This run uses the ASAP7 PDK with modified .lib files. The gates' delay, capacitance and power values were changed, so the results differ from those of the original ASAP7. The other PDK files (.lef, .gds, wire RC) are unchanged.

`config.mk`:
```
export PLATFORM = asap7
export DESIGN_NAME = ant_nav_supervisor
export DESIGN_NICKNAME = d
export VERILOG_FILES = /design/src/rtl/ant_nav_supervisor.sv
export SDC_FILE = /design/constraint.sdc
export NUM_CORES = 1
export LEC_CHECK = 0
export BC_NLDM_LIB_FILES = /design/modified/asap7sc7p5t_AO_RVT_FF_nldm_211120.lib /design/modified/asap7sc7p5t_INVBUF_RVT_FF_nldm_220122.lib /design/modified/asap7sc7p5t_OA_RVT_FF_nldm_211120.lib /design/modified/asap7sc7p5t_SIMPLE_RVT_FF_nldm_211120.lib /design/modified/asap7sc7p5t_SEQ_RVT_FF_nldm_220123.lib
export BUFFER_PORTS_ARGS = -buffer_cell BUFx4_ASAP7_75t_R
export CAP_MARGIN = 20
export CORE_MARGIN = 1.5
export CORE_UTILIZATION = 55
export CORNER = BC
export DETAILED_ROUTE_END_ITERATION = 8
export PLACE_DENSITY = 0.87
export SETUP_SLACK_MARGIN = 15.0
export SYNTH_ARGS = -nofsm -noshare
export SYNTH_HDL_FRONTEND = slang
export SYNTH_SLANG_ARGS = --single-unit
```
`constraint.sdc`:
```
# times in ps, capacitances in fF
create_clock -name clk -period 495 [get_ports clk]
set_clock_uncertainty 20 [all_clocks]
set_input_delay 74.25 -clock clk [delete_from_list [all_inputs] [get_ports clk]]
set_output_delay 74.25 -clock clk [all_outputs]
set_load 0.5 [all_outputs]
```
`src/rtl/ant_nav_supervisor.sv`:
```
// ant_nav_supervisor: arbitrates the ant move bus between the wall follower,
// a fixed post-collision recovery routine, an escape halt and a step watchdog.
module ant_nav_supervisor #(
   parameter logic [1:0] MV_HALT  = 2'b00,
   parameter logic [1:0] MV_RIGHT = 2'b01,
   parameter logic [1:0] MV_LEFT  = 2'b10,
   parameter logic [1:0] MV_FWD   = 2'b11,
   parameter int PH_WIDTH      = 2,
   parameter int RECOVER_TURNS = 2,
   parameter int PH_PERIOD     = 4,
   parameter int STEP_LIMIT    = 1000,
   parameter int STEP_W        = 10
) (
   input  logic                clk,
   input  logic                rst_n,
   input  logic                req_valid,
   input  logic [1:0]          req_move,
   output logic                req_ack,
   input  logic                hit,
   input  logic                escape,
   input  logic [PH_WIDTH-1:0] ph_detected,
   output logic [PH_WIDTH-1:0] ph_drop,
   output logic [1:0]          move,
   output logic [STEP_W-1:0]   step_cnt,
   output logic [2:0]          state_o,
   output logic                done,
   output logic                timeout
);
   localparam int RW = RECOVER_TURNS > 1 ? $clog2(RECOVER_TURNS) : 1;
   localparam int FW = PH_PERIOD > 1 ? $clog2(PH_PERIOD) : 1;
   localparam logic [PH_WIDTH-1:0] PH_ONE = 1;
   typedef enum logic [2:0] {IDLE = 3'd0, RUN = 3'd1, RECOVER = 3'd2, DONE = 3'd3, TIMEOUT = 3'd4} state_t;
   state_t state, state_n;
   logic [1:0] move_n;
   logic ack_n;
   logic [RW-1:0] rec_cnt, rec_n;
   logic [FW-1:0] fwd_cnt;
   logic is_fwd, ph_seen, fwd_wrap;
   assign state_o = state;
   assign is_fwd = move_n == MV_FWD;
   assign ph_seen = ph_detected != '0;
   assign fwd_wrap = fwd_cnt == FW'(PH_PERIOD - 1);
   always_comb begin
      state_n = state;
      move_n = MV_HALT;
      ack_n = 1'b0;
      rec_n = rec_cnt;
      case (state)
         IDLE: state_n = RUN;
         RUN:
            if (escape) state_n = DONE;
            else if (hit) begin
               state_n = RECOVER;
               move_n = MV_RIGHT;
               rec_n = RW'(RECOVER_TURNS - 1);
            end else if (step_cnt == STEP_W'(STEP_LIMIT)) state_n = TIMEOUT;
            else if (req_valid) begin
               move_n = req_move;
               ack_n = 1'b1;
            end
         RECOVER:
            if (escape) state_n = DONE;
            else if (hit) begin
               move_n = MV_RIGHT;
               rec_n = RW'(RECOVER_TURNS - 1);
            end else if (rec_cnt != '0) begin
               move_n = MV_RIGHT;
               rec_n = rec_cnt - 1'b1;
            end else begin
               move_n = MV_FWD;
               state_n = RUN;
            end
         default: ;
      endcase
   end
   always_ff @(posedge clk or negedge rst_n) begin
      if (!rst_n) begin
         state <= IDLE;
         move <= MV_HALT;
         req_ack <= 1'b0;
         ph_drop <= '0;
         step_cnt <= '0;
         done <= 1'b0;
         timeout <= 1'b0;
         rec_cnt <= '0;
         fwd_cnt <= '0;
      end else begin
         state <= state_n;
         move <= move_n;
         req_ack <= ack_n;
         rec_cnt <= rec_n;
         done <= done | (state_n == DONE);
         timeout <= timeout | (state_n == TIMEOUT);
         if (move_n != MV_HALT && step_cnt != '1) step_cnt <= step_cnt + 1'b1;
         // a sensed trail resets the spacing so drops stay PH_PERIOD forwards from any trail
         ph_drop <= (is_fwd && !ph_seen && fwd_wrap) ? PH_ONE : '0;
         if (is_fwd) fwd_cnt <= (ph_seen || fwd_wrap) ? '0 : fwd_cnt + 1'b1;
      end
   end
endmodule

```
`asap7_excerpts/config.mk`:
```
# From asap7/config.mk (excerpt)
# A value set with ?= is a default, which the design's own settings replace.
export DONT_USE_CELLS          = *x1p*_ASAP7* *xp*_ASAP7*
export DONT_USE_CELLS          += SDF* ICG*
export IO_PLACER_H             ?= M4
export IO_PLACER_V             ?= M5
export MIN_ROUTING_LAYER       ?= M2
export MIN_CLK_ROUTING_LAYER   ?= M4
export MAX_ROUTING_LAYER       ?= M7
```
`asap7_excerpts/tech.lef`:
```
# From asap7/lef/asap7_tech_1x_201209.lef (excerpt)
LAYER M1
  TYPE ROUTING ;
  DIRECTION VERTICAL ;
  PITCH 0.036 ;
  WIDTH 0.018 ;
END M1
LAYER M2
  TYPE ROUTING ;
  DIRECTION HORIZONTAL ;
  WIDTH 0.018 ;
  PITCH 0.045 0.036 ;
END M2
LAYER M3
  TYPE ROUTING ;
  DIRECTION VERTICAL ;
  PITCH 0.036 ;
  WIDTH 0.018 ;
END M3
LAYER M4
  TYPE ROUTING ;
  DIRECTION HORIZONTAL ;
  PITCH 0.048 ;
  WIDTH 0.024 ;
END M4
LAYER M5
  TYPE ROUTING ;
  DIRECTION VERTICAL ;
  PITCH 0.048 ;
  WIDTH 0.024 ;
END M5
LAYER M6
  TYPE ROUTING ;
  DIRECTION HORIZONTAL ;
  PITCH 0.064 ;
  WIDTH 0.032 ;
END M6
LAYER M7
  TYPE ROUTING ;
  DIRECTION VERTICAL ;
  PITCH 0.064 ;
  WIDTH 0.032 ;
  TYPE ROUTING ;
  DIRECTION VERTICAL ;
END M7
# From asap7/lef/asap7sc7p5t_28_R_1x_220121a.lef (excerpt)
SITE asap7sc7p5t
  CLASS CORE ;
  SIZE 0.054 BY 0.270 ;
END asap7sc7p5t
```
`asap7_excerpts/setRC.tcl`:
```
# From asap7/setRC.tcl (excerpt)
# Resistance in kohm and capacitance in fF, per um of wire. Final timing uses extracted values instead.
set_layer_rc -layer M2 -resistance 4.62311E-02 -capacitance 1.84542E-01
set_layer_rc -layer M3 -resistance 3.63251E-02 -capacitance 1.53955E-01
set_layer_rc -layer M4 -resistance 2.03083E-02 -capacitance 1.89434E-01
set_layer_rc -layer M5 -resistance 1.93005E-02 -capacitance 1.71593E-01
set_layer_rc -layer M6 -resistance 1.18619E-02 -capacitance 1.76146E-01
set_layer_rc -layer M7 -resistance 1.25311E-02 -capacitance 1.47030E-01
set_wire_rc -signal -resistance 3.23151E-02 -capacitance 1.73323E-01
set_wire_rc -clock -resistance 5.13971E-02 -capacitance 1.44549E-01
```
`asap7_excerpts/modified/cells.lib`:
```
/* modified .lib: these are not the original PDK's values */
/* Excerpt of the modified library that the flow read. It holds, for a selection of cell families,
   the type with the most instances after synthesis (run 1). It also covers part of the worst setup
   path after synthesis (run 1). Delay tables are given for some arcs of that path, cut to the rows
   and columns near its slews and loads. Where several tables fit an arc's edges, the slowest sets
   its delay; tables that set no delay on this path are left out. Further tables are examples, with
   their first few index points only. Units and nominal conditions, the same in each file, are given
   once. Everything else is left out. */
/* /design/modified/asap7sc7p5t_AO_RVT_FF_nldm_211120.lib (modified) */
library (asap7sc7p5t_AO_RVT_FF_nldm_211120) {
  delay_model : table_lookup;
  capacitive_load_unit (1,ff);
  leakage_power_unit : "1pW";
  time_unit : "1ps";
  voltage_unit : "1V";
  nom_voltage : 0.77;
  lu_table_template (delay_template_7x7_x1) {
    variable_1 : input_net_transition;
    variable_2 : total_output_net_capacitance;
  }
  power_lut_template (power_template_7x7_x1) {
    variable_1 : input_transition_time;
    variable_2 : total_output_net_capacitance;
  }
  cell (AO21x1_ASAP7_75t_R) {
    area : 0.08748;
    leakage_power () {
      value : 82.0151;
    }
    pin (Y) {
      direction : output;
      function : "(A1 * A2) + (B)";
      internal_power () {
        related_pin : "B";
        when : "(!A1 * !A2)";
        rise_power (power_template_7x7_x1) {
          index_1 ("5, 10");
          index_2 ("0.72, 1.44, 2.88");
          values ( \
            "0.133282, 0.139553, 0.14499", \
            "0.126883, 0.132042, 0.13767" \
          );
        }
      }
    }
    pin (A1) {
      direction : input;
      capacitance : 0.626208;
    }
    pin (A2) {
      direction : input;
      capacitance : 0.640515;
    }
    pin (B) {
      direction : input;
      capacitance : 0.640808;
    }
  }
  cell (AO32x1_ASAP7_75t_R) {
    area : 0.11664;
    pin (Y) {
      direction : output;
      function : "(A1 * A2 * A3) + (B1 * B2)";
      timing () {
        related_pin : "B2";
        timing_sense : positive_unate;
        timing_type : combinational;
        when : "(A1 * A2 * !A3 * B1)";
        cell_fall (delay_template_7x7_x1) {
          index_1 ("10, 20, 40");
          index_2 ("0.72, 1.44, 2.88");
          values ( \
            "25.0481, 27.8333, 32.4361", \
            "28.5652, 31.3276, 35.953", \
            "35.1368, 37.8952, 42.6828" \
          );
        }
      }
    }
    pin (A1) {
      direction : input;
      capacitance : 0.561492;
    }
    pin (A2) {
      direction : input;
      capacitance : 0.474434;
    }
    pin (A3) {
      direction : input;
      capacitance : 0.522622;
    }
    pin (B1) {
      direction : input;
      capacitance : 0.490768;
    }
    pin (B2) {
      direction : input;
      capacitance : 0.44752;
    }
  }
}
/* /design/modified/asap7sc7p5t_INVBUF_RVT_FF_nldm_220122.lib (modified) */
library (asap7sc7p5t_INVBUF_RVT_FF_nldm_211120) {
  lu_table_template (delay_template_7x7_x1) {
    variable_1 : input_net_transition;
    variable_2 : total_output_net_capacitance;
  }
  power_lut_template (power_template_7x7_x1) {
    variable_1 : input_transition_time;
    variable_2 : total_output_net_capacitance;
  }
  cell (BUFx2_ASAP7_75t_R) {
    area : 0.0729;
    leakage_power () {
      value : 94.8067;
    }
    pin (Y) {
      direction : output;
      function : "A";
    }
    pin (A) {
      direction : input;
      capacitance : 0.571272;
    }
  }
  cell (BUFx6f_ASAP7_75t_R) {
    area : 0.1458;
    pin (Y) {
      direction : output;
      function : "A";
      timing () {
        related_pin : "A";
        timing_sense : positive_unate;
        timing_type : combinational;
        cell_fall (delay_template_7x7_x1) {
          index_1 ("10, 20");
          index_2 ("2.88, 5.76");
          values ( \
            "17.9092, 20.0787", \
            "22.0304, 24.2335" \
          );
        }
      }
    }
    pin (A) {
      direction : input;
      capacitance : 1.31983;
    }
  }
  cell (INVx1_ASAP7_75t_R) {
    area : 0.04374;
    leakage_power () {
      value : 42.7272;
    }
    pin (Y) {
      direction : output;
      function : "!A";
      timing () {
        related_pin : "A";
        timing_sense : negative_unate;
        timing_type : combinational;
        cell_rise (delay_template_7x7_x1) {
          index_1 ("5, 10");
          index_2 ("0.72, 1.44");
          values ( \
            "6.28063, 8.66876", \
            "8.06795, 10.7023" \
          );
        }
      }
      internal_power () {
        related_pin : "A";
        rise_power (power_template_7x7_x1) {
          index_1 ("5, 10, 20");
          index_2 ("0.72, 1.44");
          values ( \
            "0.143625, 0.14792", \
            "0.138286, 0.140871", \
            "0.140151, 0.141161" \
          );
        }
      }
    }
    pin (A) {
      direction : input;
      capacitance : 0.683716;
    }
  }
}
/* /design/modified/asap7sc7p5t_OA_RVT_FF_nldm_211120.lib (modified) */
library (asap7sc7p5t_OA_RVT_FF_nldm_211120) {
  lu_table_template (delay_template_7x7_x1) {
    variable_1 : input_net_transition;
    variable_2 : total_output_net_capacitance;
  }
  cell (OAI21x1_ASAP7_75t_R) {
    area : 0.11664;
    leakage_power () {
      value : 75.0912;
    }
    pin (Y) {
      direction : output;
      function : "(!A1 * !A2) + (!B)";
      timing () {
        related_pin : "A1";
        timing_sense : negative_unate;
        timing_type : combinational;
        cell_rise (delay_template_7x7_x1) {
          index_1 ("5, 10");
          index_2 ("0.72, 1.44");
          values ( \
            "8.61523, 10.7802", \
            "10.3164, 12.4474" \
          );
        }
      }
    }
    pin (A1) {
      direction : input;
      capacitance : 1.37552;
    }
    pin (A2) {
      direction : input;
      capacitance : 1.1976;
    }
    pin (B) {
      direction : input;
      capacitance : 1.53057;
    }
  }
}
/* /design/modified/asap7sc7p5t_SIMPLE_RVT_FF_nldm_211120.lib (modified) */
library (asap7sc7p5t_SIMPLE_RVT_FF_nldm_250407) {
  lu_table_template (delay_template_7x7) {
    variable_1 : input_net_transition;
    variable_2 : total_output_net_capacitance;
  }
  cell (AND2x2_ASAP7_75t_R) {
    area : 0.08748;
    cell_leakage_power : 116.065;
    leakage_power () {
      value : 116.065;
    }
    pin (Y) {
      direction : output;
      function : "(A * B)";
      timing () {
        related_pin : "A";
        timing_sense : positive_unate;
        timing_type : combinational;
        cell_rise (delay_template_7x7) {
          index_1 ("5, 10");
          index_2 ("1.44, 2.88, 5.76");
          values ( \
            "22.5761, 26.4418, 33.1102", \
            "24.083, 27.945, 34.6046" \
          );
        }
      }
    }
    pin (A) {
      direction : input;
      capacitance : 0.51463;
    }
    pin (B) {
      direction : input;
      capacitance : 0.52508;
    }
  }
  cell (NAND2x1_ASAP7_75t_R) {
    area : 0.08748;
    cell_leakage_power : 65.7205;
    leakage_power () {
      value : 65.7205;
    }
    pin (Y) {
      direction : output;
      function : "(!A) + (!B)";
      timing () {
        related_pin : "A";
        timing_sense : negative_unate;
        timing_type : combinational;
        cell_rise (delay_template_7x7) {
          index_1 ("5, 10");
          index_2 ("0.72, 1.44, 2.88");
          values ( \
            "9.84877, 12.3916, 17.3346", \
            "11.9304, 14.4884, 19.465" \
          );
        }
      }
    }
    pin (A) {
      direction : input;
      capacitance : 1.1653;
    }
    pin (B) {
      direction : input;
      capacitance : 1.16699;
    }
  }
  cell (NOR2x1_ASAP7_75t_R) {
    area : 0.08748;
    cell_leakage_power : 38.992;
    leakage_power () {
      value : 38.992;
    }
    pin (Y) {
      direction : output;
      function : "(!A * !B)";
    }
    pin (A) {
      direction : input;
      capacitance : 1.13302;
    }
    pin (B) {
      direction : input;
      capacitance : 1.14836;
    }
  }
  cell (NOR2x2_ASAP7_75t_R) {
    area : 0.1458;
    pin (Y) {
      direction : output;
      function : "(!A * !B)";
      timing () {
        related_pin : "A";
        timing_sense : negative_unate;
        timing_type : combinational;
        cell_rise (delay_template_7x7) {
          index_1 ("10, 20");
          index_2 ("2.88, 5.76");
          values ( \
            "12.1324, 16.7158", \
            "14.4838, 19.5704" \
          );
        }
      }
    }
    pin (A) {
      direction : input;
      capacitance : 2.19264;
    }
    pin (B) {
      direction : input;
      capacitance : 2.31564;
    }
  }
  cell (OR4x1_ASAP7_75t_R) {
    area : 0.10206;
    cell_leakage_power : 110.63;
    leakage_power () {
      value : 110.63;
    }
    pin (Y) {
      direction : output;
      function : "(A) + (B) + (C) + (D)";
    }
    pin (A) {
      direction : input;
      capacitance : 0.610945;
    }
    pin (B) {
      direction : input;
      capacitance : 0.57069;
    }
    pin (C) {
      direction : input;
      capacitance : 0.569471;
    }
    pin (D) {
      direction : input;
      capacitance : 0.586312;
    }
  }
  cell (OR5x2_ASAP7_75t_R) {
    area : 0.13122;
    pin (Y) {
      direction : output;
      function : "(A) + (B) + (C) + (D) + (E)";
      timing () {
        related_pin : "C";
        timing_sense : positive_unate;
        timing_type : combinational;
        cell_fall (delay_template_7x7) {
          index_1 ("20, 40");
          index_2 ("2.88, 5.76");
          values ( \
            "73.1902, 82.8654", \
            "79.1111, 88.7816" \
          );
        }
      }
    }
    pin (A) {
      direction : input;
      capacitance : 0.527555;
    }
    pin (B) {
      direction : input;
      capacitance : 0.485965;
    }
    pin (C) {
      direction : input;
      capacitance : 0.484115;
    }
    pin (D) {
      direction : input;
      capacitance : 0.484;
    }
    pin (E) {
      direction : input;
      capacitance : 0.523035;
    }
  }
  cell (TIEHIx1_ASAP7_75t_R) {
    area : 0.04374;
    cell_leakage_power : 0.882143;
    leakage_power () {
      value : 0.882143;
    }
    pin (H) {
      direction : output;
      function : "1";
    }
  }
  cell (XNOR2x1_ASAP7_75t_R) {
    area : 0.17496;
    cell_leakage_power : 235.946;
    leakage_power () {
      value : 235.946;
    }
    pin (Y) {
      direction : output;
      function : "(A * B) + (!A * !B)";
    }
    pin (A) {
      direction : input;
      capacitance : 1.58035;
    }
    pin (B) {
      direction : input;
      capacitance : 1.59729;
    }
  }
  cell (XNOR2x2_ASAP7_75t_R) {
    area : 0.16038;
    pin (Y) {
      direction : output;
      function : "(A * B) + (!A * !B)";
      timing () {
        related_pin : "B";
        timing_sense : non_unate;
        timing_type : combinational;
        cell_rise (delay_template_7x7) {
          index_1 ("5, 10, 20");
          index_2 ("1.44, 2.88");
          values ( \
            "25.1477, 27.9663", \
            "26.9675, 29.7775", \
            "30.2341, 33.0423" \
          );
        }
      }
    }
    pin (A) {
      direction : input;
      capacitance : 1.01731;
    }
    pin (B) {
      direction : input;
      capacitance : 0.95348;
    }
  }
}
/* /design/modified/asap7sc7p5t_SEQ_RVT_FF_nldm_220123.lib (modified) */
library (asap7sc7p5t_SEQ_RVT_FF_nldm_220123) {
  lu_table_template (delay_template_7x7) {
    variable_1 : input_net_transition;
    variable_2 : total_output_net_capacitance;
  }
  power_lut_template (passive_power_template_7x1) {
    variable_1 : input_transition_time;
  }
  cell (DFFASRHQNx1_ASAP7_75t_R) {
    area : 0.37908;
    leakage_power () {
      value : 308.887;
    }
    pin (QN) {
      direction : output;
      function : "IQN";
      timing () {
        related_pin : "CLK";
        timing_sense : non_unate;
        timing_type : rising_edge;
        cell_fall (delay_template_7x7) {
          index_1 ("5, 10, 20");
          index_2 ("2.88, 5.76");
          values ( \
            "64.5241, 77.8181", \
            "66.6464, 79.9364", \
            "70.5168, 83.8074" \
          );
        }
      }
    }
    pin (CLK) {
      direction : input;
      capacitance : 0.493089;
      internal_power () {
        when : "(!D * !RESETN * !SETN * !QN)";
        rise_power (passive_power_template_7x1) {
          index_1 ("5, 10");
          values ( \
            "0.46161, 0.454931" \
          );
        }
      }
    }
    pin (D) {
      direction : input;
      capacitance : 0.61096;
    }
    pin (RESETN) {
      direction : input;
      capacitance : 0.786851;
    }
    pin (SETN) {
      direction : input;
      capacitance : 1.14117;
    }
    ff (IQN,IQNN) {
      clear : "!SETN";
      clocked_on : "CLK";
      next_state : "!D";
      preset : "!RESETN";
    }
  }
}
```
The following results are with the modified .lib, not the original.
# The excerpt's cells in the synthesized netlist (run 1)
[synth_cells_by_type]
columns = ["lib_cell", "count", "total_area_um2"]
rows = [
  ["INVx1", 23, 1.006],
  ["DFFASRHQNx1", 22, 8.340],
  ["AO21x1", 9, 0.787],
  ["OR4x1", 7, 0.714],
  ["OAI21x1", 5, 0.583],
  ["AND2x2", 5, 0.437],
  ["NAND2x1", 4, 0.350],
  ["NOR2x1", 4, 0.350],
  ["BUFx2", 4, 0.292],
  ["XNOR2x1", 3, 0.525],
  ["XNOR2x2", 3, 0.481],
  ["AO32x1", 2, 0.233],
  ["BUFx6f", 1, 0.146],
  ["NOR2x2", 1, 0.146],
  ["OR5x2", 1, 0.131],
  ["TIEHIx1", 1, 0.044],
  ["types not in the excerpt (15)", 35, 3.805],
  ["total", 130, 18.371],
]

# Slew, load and delay along the worst setup path after synthesis (run 1)
# Ideal clock, no wire load.
[synth_path_start]
kind = "register -> register"
launch_clk_at_ps = 0.0
[synth_arcs]
columns = ["lib_cell", "pins", "edge_in_out", "input_slew_ps", "load_fF", "cell_delay_ps", "t_out_ps"]
rows = [
  ["DFFASRHQNx1", "CLK to QN", "rise to fall", 0.0, 4.52, 70.0, 70.0],
  ["OR4x1", "A to Y", "fall to fall", 47.8, 1.62, 59.7, 129.7],
  ["OR5x2", "C to Y", "fall to fall", 25.8, 4.21, 79.4, 209.0],
  ["AO32x1", "B2 to Y", "fall to fall", 36.4, 1.32, 36.2, 245.3],
  ["BUFx6f", "A to Y", "fall to fall", 13.4, 5.05, 21.0, 266.2],
  ["NOR2x2", "A to Y", "fall to rise", 10.5, 3.61, 13.4, 279.6],
  ["BUFx12f", "A to Y", "rise to rise", 17.6, 8.08, 21.3, 301.0],
  ["OR4x1", "C to Y", "rise to rise", 11.6, 0.95, 22.9, 323.9],
  ["XNOR2x2", "B to Y", "rise to rise", 15.6, 0.61, 27.2, 351.1],
]
[synth_path_end]
t_arrival_ps = 351.1
required_time_ps = 454.6
path_slack_ps = 103.5

The following results are with the modified .lib, not the original.
==> qor.csv, run 1 <==
stage,metric,value,unit
floorplanning,core,30.9,um^2
clocking,cts_hold_buffers,0,
sta,finalCritPeriodShare,0.851,
worst_setup_path,cp.arrival,434,ps
clocking,clkTransAtPathRegs,36,ps
routing,drc,0,
finish,fin_cells,214,
floorplanning,die_w,8.78,um
finish,areaGrowthSynthToFinish,22.7,%
clocking,cts_max_path_buffers,2,
finish,num-nets-final,184,
synth,ys_seq_elements,22,
floorplanning,num_rows,20,
global_routing,grt_overflow,0,
clocking,postCtsSetupRepairBufs,0,
place,port_buffers,27,
sta,min_period,421,ps
power_and_ir_drop,peakVddDrop,0.00274,V
clocking,clock-sinks,22,
power_and_ir_drop,leakagePower,16.7,nW
clocking,cts_tree,built,
worst_setup_path,critPathLaunchType,flop,
finish,antenna_cells,0,
sta,hold_violations,0,
power_and_ir_drop,sw_frac_of_total,0.222,
power_and_ir_drop,internal_power,0.0859,mW
floorplanning,start_util,0.594,
finish,final_cell_mix,"BUFx4, INVx1, DFFASRHQNx1, TIEHIx1, AO21x1",
routing,vias,1262,
synth,syn_inst,130,
place,placed_cell_area,22.1,um^2
power_and_ir_drop,finalPower,0.110,mW
synth,syn_avg_cell_area,0.141,um^2
place,gp_congestion,0.488,
worst_setup_path,path_max_fanout,12,
routing,viasPerCell,5.90,
clocking,clk_latency,48,ps
power_and_ir_drop,p_sw,0.0245,mW
power_and_ir_drop,combPwrFrac,0.071,
synth,synth_top_area_share,0.454,
worst_setup_path,slowest_delay,85,ps
sta,tightestPinTransition,71.8,ps
floorplanning,die_h,8.78,um
finish,drive_gt1_frac,0.316,
flow_run,drv_cap,0,
global_routing,grt_pass1_vias,1219,
synth,synth_top_area_cell,DFFASRHQNx1,
global_routing,globalRouteTotalUtil,0.0544,
sta,slew_viol_final,0,
place,dp_cells,209,
worst_setup_path,cp.required,507,ps
sta,setup-tns-final,0,ps
synth,synth-async-reset-ratio,1.00,
clocking,htreeDepth,1,
routing,drtPass1Iterations,2,
routing,totalWireLength,330,um
finish,final_cell_area,22.5,um^2
worst_setup_path,worstSetupPathType,flop to flop,
floorplanning,fp.dieArea,77.1,um^2
outcome,status,"complete, no violations",
synth,syn_area,18.4,um^2
clocking,cts_root_buffer,BUFx2,
synth,yosysSeqAreaShare,0.454,
worst_setup_path,cp_slowest_cell,DFFASRHQNx1,
routing,avgRoutedWirePerCell,1.54,um
synth,ys.flop_type,DFFASRHQNx1,
global_routing,grt_pass1_wl,543,um
worst_setup_path,setup.worst_path.start,step_cnt[6],
power_and_ir_drop,p_seq_frac,0.554,
floorplanning,io_pins,29,
sta,rsz0062_at_grt,false,
clocking,numCtsBuffers,3,
place,place_ws,82.8,ps
global_routing,grt_start_max_net_pins,23,
routing,ant_nets,0,
power_and_ir_drop,power_frac_clock,0.375,
sta,timing.final.ws_setup,73.6,ps
worst_setup_path,r2r-start,step_cnt[6],
power_and_ir_drop,p_per_area,4900,nW/um^2
routing,drtIter0Drc,26,
synth,yosys-top-cells-area,"DFFASRHQNx1, INVx1, AO21x1, OR4x1, OAI21x1",
worst_setup_path,path_buf_inv,0,
synth,netlist-cell-type-count,31,
worst_setup_path,path_cells,OR4x1 -> OR5x2 -> AO32x1 -> NOR2x2 -> OR5x1 -> XNOR2x2,
sta,fmax,2370,MHz
hold_path,hold_path_class,primary input to asynchronous set/reset pin,
sta,setup_viol,0,
sta,relSlewSlack,0.776,
worst_setup_path,cp-end-kind,flop,
worst_setup_path,crit_family,simple AND/OR/NAND/NOR gates,
finish,final_common_cell,BUFx4,
place,place_hpwl,263,um
clocking,cts_resized,0,
synth,synth_warnings,1,
[cell type report]
type | count | area [um^2]
Tie cell | 23 | 1.01
Fill cell | 183 | 8.37
Sequential cell | 22 | 8.34
Clock buffer | 4 | 0.394
Tap cell | 40 | 1.17
Timing Repair Buffer | 28 | 2.83
Inverter | 24 | 1.06
Multi-Input combinational cell | 73 | 7.74
[routing by layer]
| metal | track usage | part of all wire | routed length, um |
|---|---|---|---|
| M5 | 0.0224 | 0.045 | 15 |
| M2 | 0.113 | 0.35 | 116 |
| M3 | 0.112 | 0.52 | 170 |
| M7 | 0 | 0 | 0 |
| M6 | 0 | 0 | 0 |
| M4 | 0.0186 | 0.085 | 28 |
[power groups by stage]
stage | registers [mW] | clock network (mW) | logic (mW)
after CTS | 0.0612 | 0.0418 | 0.00761
after global placement | 0.0632 | 0 | 0.00751
final | 0.0612 | 0.0414 | 0.00787
after detailed placement | 0.0632 | 0 | 0.00760
after floorplan | 0.0632 | 0 | 0.00322
after global routing | 0.0612 | 0.0442 | 0.00836
[through the flow]
step	hold WS (ps)	utilization
final	19.3	0.729
after global routing	16.6	0.729
after CTS	3.00	0.727
after detailed placement	31.3	0.714
after global placement	31.2	0.714
after floorplan	29.4	-
[registers in the layout (all words and copies together), names as in the netlist]
signal    cells
state_o       3
timeout       1
ph_drop       1
req_ack       1
move          2
fwd_cnt       2
step_cnt     10
done          1
rec_cnt       1
[final timing paths]
kind / endpoint / slack, ps / cells past startpoint
worst max register to register: step_cnt[3] / 74 / 6
worst min-delay path: fwd_cnt[1] / 19 / 2
worst min register to register: timeout / 30 / 1
worst max-delay path: step_cnt[3] / 74 / 6
max in group asynchronous: step_cnt[1] / 416 / 2
min in group clk: req_ack / 25 / 2
[kinds of logic (layout without fill, tap and decap cells)]
family	count (synthesis)	in the layout	share of synthesized area
xor+xnor	7	7	0.0635
simple gates	44	44	0.234
buf+inv	33	56	0.120
compound gates	22	22	0.124
other cells	2	23	0.00476
flops	22	22	0.454
[synth_stat cells (all sizes together) (2+ instances only)]
| library cell | n |
|---|---|
| INV | 24 |
| DFFASRHQN | 22 |
| AO21 | 9 |
| BUF | 9 |
| OR3 | 8 |
| OR4 | 7 |
| XNOR2 | 6 |
| AND2 | 5 |
| NOR2 | 5 |
| OAI21 | 5 |
| AND3 | 4 |
| NAND2 | 4 |
| OA21 | 4 |
| OR2 | 4 |
| OR5 | 4 |
| AND5 | 2 |
| AO32 | 2 |
No activity file was read; power rests on OpenSTA's default activity.
==> run 2, diff against run 1 <==
--- a/config.mk
+++ b/config.mk
@@ -9,10 +9,10 @@
 export BUFFER_PORTS_ARGS = -buffer_cell BUFx4_ASAP7_75t_R
 export CAP_MARGIN = 20
 export CORE_MARGIN = 1.5
-export CORE_UTILIZATION = 55
+export CORE_UTILIZATION = 45
 export CORNER = BC
 export DETAILED_ROUTE_END_ITERATION = 8
-export PLACE_DENSITY = 0.87
+export PLACE_DENSITY = 0.75
 export SETUP_SLACK_MARGIN = 15.0
 export SYNTH_ARGS = -nofsm -noshare
 export SYNTH_HDL_FRONTEND = slang
The following results are with the modified .lib, not the original.
==> qor.csv, run 2 (same netlist as run 1, synthesis figures left out) <==
stage,metric,value,unit,change
flow_run,drv_cap,0,,unchanged
finish,areaGrowthSynthToFinish,22.3,%,
routing,wl_m4,28,um,unchanged
worst_setup_path,crit_family,simple AND/OR/NAND/NOR gates,,
worst_setup_path,cp_slowest_cell,DFFASRHQNx1,,
worst_setup_path,cp.required,506,ps,about the same
routing,m3_length,172,um,+1.2%
global_routing,grt_overflow,0,,unchanged
worst_setup_path,path_cells,OR4x1 -> OR5x2 -> AO32x1 -> NOR2x2 -> OR5x1 -> XNOR2x2,,
routing,viasPerCell,5.84,,-0.90%
sta,holdWs,4.91,ps,-14.4 ps
outcome,status,"complete, no violations",,
finish,final_cell_area,22.5,um^2,-0.32%
global_routing,globalRouteTotalUtil,0.0468,,-0.00761
worst_setup_path,path_max_fanout,12,,unchanged
worst_setup_path,regToRegEndpoint,step_cnt[3],,
finish,regMostFlops,step_cnt,,
clocking,cts_hold_buffers,0,,unchanged
floorplanning,fp.dieArea,88.2,um^2,+14%
power_and_ir_drop,p_per_area,4360,nW/um^2,-11%
worst_setup_path,worstSetupPathType,flop to flop,,
clocking,cts_tree,built,,
place,port_buffers,27,,unchanged
finish,final_cell_mix,"BUFx4, INVx1, DFFASRHQNx1, TIEHIx1, AO21x1",,
sta,hold_violations,0,,unchanged
clocking,numCtsBuffers,3,,unchanged
place,gp_congestion,0.518,,+6.1%
routing,wl_m2,109,um,-6.0%
worst_setup_path,critPathCapture,step_cnt[3],,
place,placed_cell_area,22.2,um^2,+0.79%
clocking,clkTransAtPathRegs,34,ps,about the same
worst_setup_path,slowest_delay,85,ps,about the same
finish,antenna_cells,0,,unchanged
worst_setup_path,reg2reg_setup_slack,73,ps,about the same
routing,totalWireLength,326,um,-1.2%
floorplanning,die_h,9.39,um,+6.9%
clocking,cts_root_buffer,BUFx2,,
floorplanning,num_rows,23,,+15%
finish,final_common_cell,BUFx4,,
floorplanning,die_w,9.39,um,+6.9%
clocking,clk_latency,48,ps,about the same
routing,ant_nets,0,,unchanged
sta,setup-tns-final,0,ps,unchanged
floorplanning,start_util,0.464,,-0.130
worst_setup_path,path_buf_inv,0,,unchanged
sta,rsz0062_at_grt,false,,
floorplanning,core,39.6,um^2,+28%
worst_setup_path,setup.worst_path.start,step_cnt[6],,
worst_setup_path,critPathLaunchType,flop,,
clocking,cts_resized,0,,unchanged
routing,drc,0,,unchanged
sta,fmax,2370,MHz,-0.23%
place,place_hpwl,266,um,+1.1%
sta,slew_viol_final,0,,unchanged
worst_setup_path,cp_num_cells,6,,unchanged
routing,drtIter0Drc,50,,+92%
global_routing,grt_pass1_wl,530,um,-2.4%
sta,min_period,422,ps,+0.954 ps
clocking,cts_max_path_buffers,2,,unchanged
routing,drtPass1Iterations,3,,+1
finish,nFillCells,212,,+16%
power_and_ir_drop,leakagePower,16.5,nW,-1.3%
floorplanning,io_pins,29,,unchanged
routing,vias,1274,,+0.95%
routing,avgRoutedWirePerCell,1.50,um,-3.0%
clocking,htreeDepth,1,,unchanged
power_and_ir_drop,peakVddDrop,0.00146,V,-47%
worst_setup_path,r2r-start,step_cnt[6],,
global_routing,grt_pass1_vias,1185,,-2.8%
worst_setup_path,rr_worst_depth,6,,unchanged
worst_setup_path,cp.arrival,434,ps,about the same
hold_path,hold_path_class,primary input to asynchronous set/reset pin,,
sta,finalCritPeriodShare,0.853,,+0.00193
sta,relSlewSlack,0.770,,-0.00580
finish,drive_gt1_frac,0.308,,-0.00795
sta,setup_viol,0,,unchanged
global_routing,grt_start_max_net_pins,23,,unchanged
sta,tightestPinTransition,73.7,ps,+1.86 ps
finish,num-nets-final,183,,-0.54%
clocking,clock-sinks,22,,unchanged
worst_setup_path,cp-end-kind,flop,,
clocking,postCtsSetupRepairBufs,0,,unchanged
finish,largest_register_ffs,10,,unchanged
run 2: layout make-up:
| class | count | area [um^2] | area share |
|---|---|---|---|
| multi-input combinational | 73 | 7.74 | 0.345 |
| inverter | 24 | 1.06 | 0.0474 |
| tap | 46 | 1.34 | 0.0597 |
| clock buffer | 3 | 0.219 | 0.00973 |
| timing repair buffer | 27 | 2.76 | 0.123 |
| tie | 23 | 1.01 | 0.0448 |
| sequential | 22 | 8.34 | 0.371 |
run 2: worst min path at each step:
stage / startpoint / endpoint / depth (start not counted)
2_1_floorplan: timeout / timeout / 1
3_3_place_gp: timeout / timeout / 1
3_5_place_dp: timeout / timeout / 1
4_1_cts: rst_n / step_cnt[7] / 1
5_1_grt: rst_n / step_cnt[7] / 1
6_report: rst_n / step_cnt[9] / 1
run 2: through the flow:
step | power [mW] | utilization | std cells | worst slack, ps
after global routing | 0.101 | 0.568 | 218 | 65.2
after floorplan | 0.0665 | - | 151 | 103
final | 0.0980 | 0.568 | 218 | 72.6
after CTS | 0.0982 | 0.568 | 218 | 74.4
after global placement | 0.0708 | 0.562 | 215 | 88.7
after detailed placement | 0.0708 | 0.562 | 215 | 81.8
run 2: power by group:
part           internal, mW  switching, mW
combinational       0.00331        0.00435
clock                0.0101         0.0191
sequential           0.0612              0
run 2: layer usage:
metal  up-vias  GRT usage  part of all wire
M1         483          -                 -
M2         683     0.0937              0.33
M6           0          0                 0
M7           -          0                 0
M3          86     0.0993              0.53
M5           0     0.0192             0.049
M4          22     0.0148             0.086
run 2: worst register-to-register path, stage delays in order, from the launching register on:
cell	delay (ps)
DFFASRHQNx1	85
OR4x1	63
OR5x2	82
AO32x1	51
NOR2x2	32
OR5x1	45
XNOR2x2	28
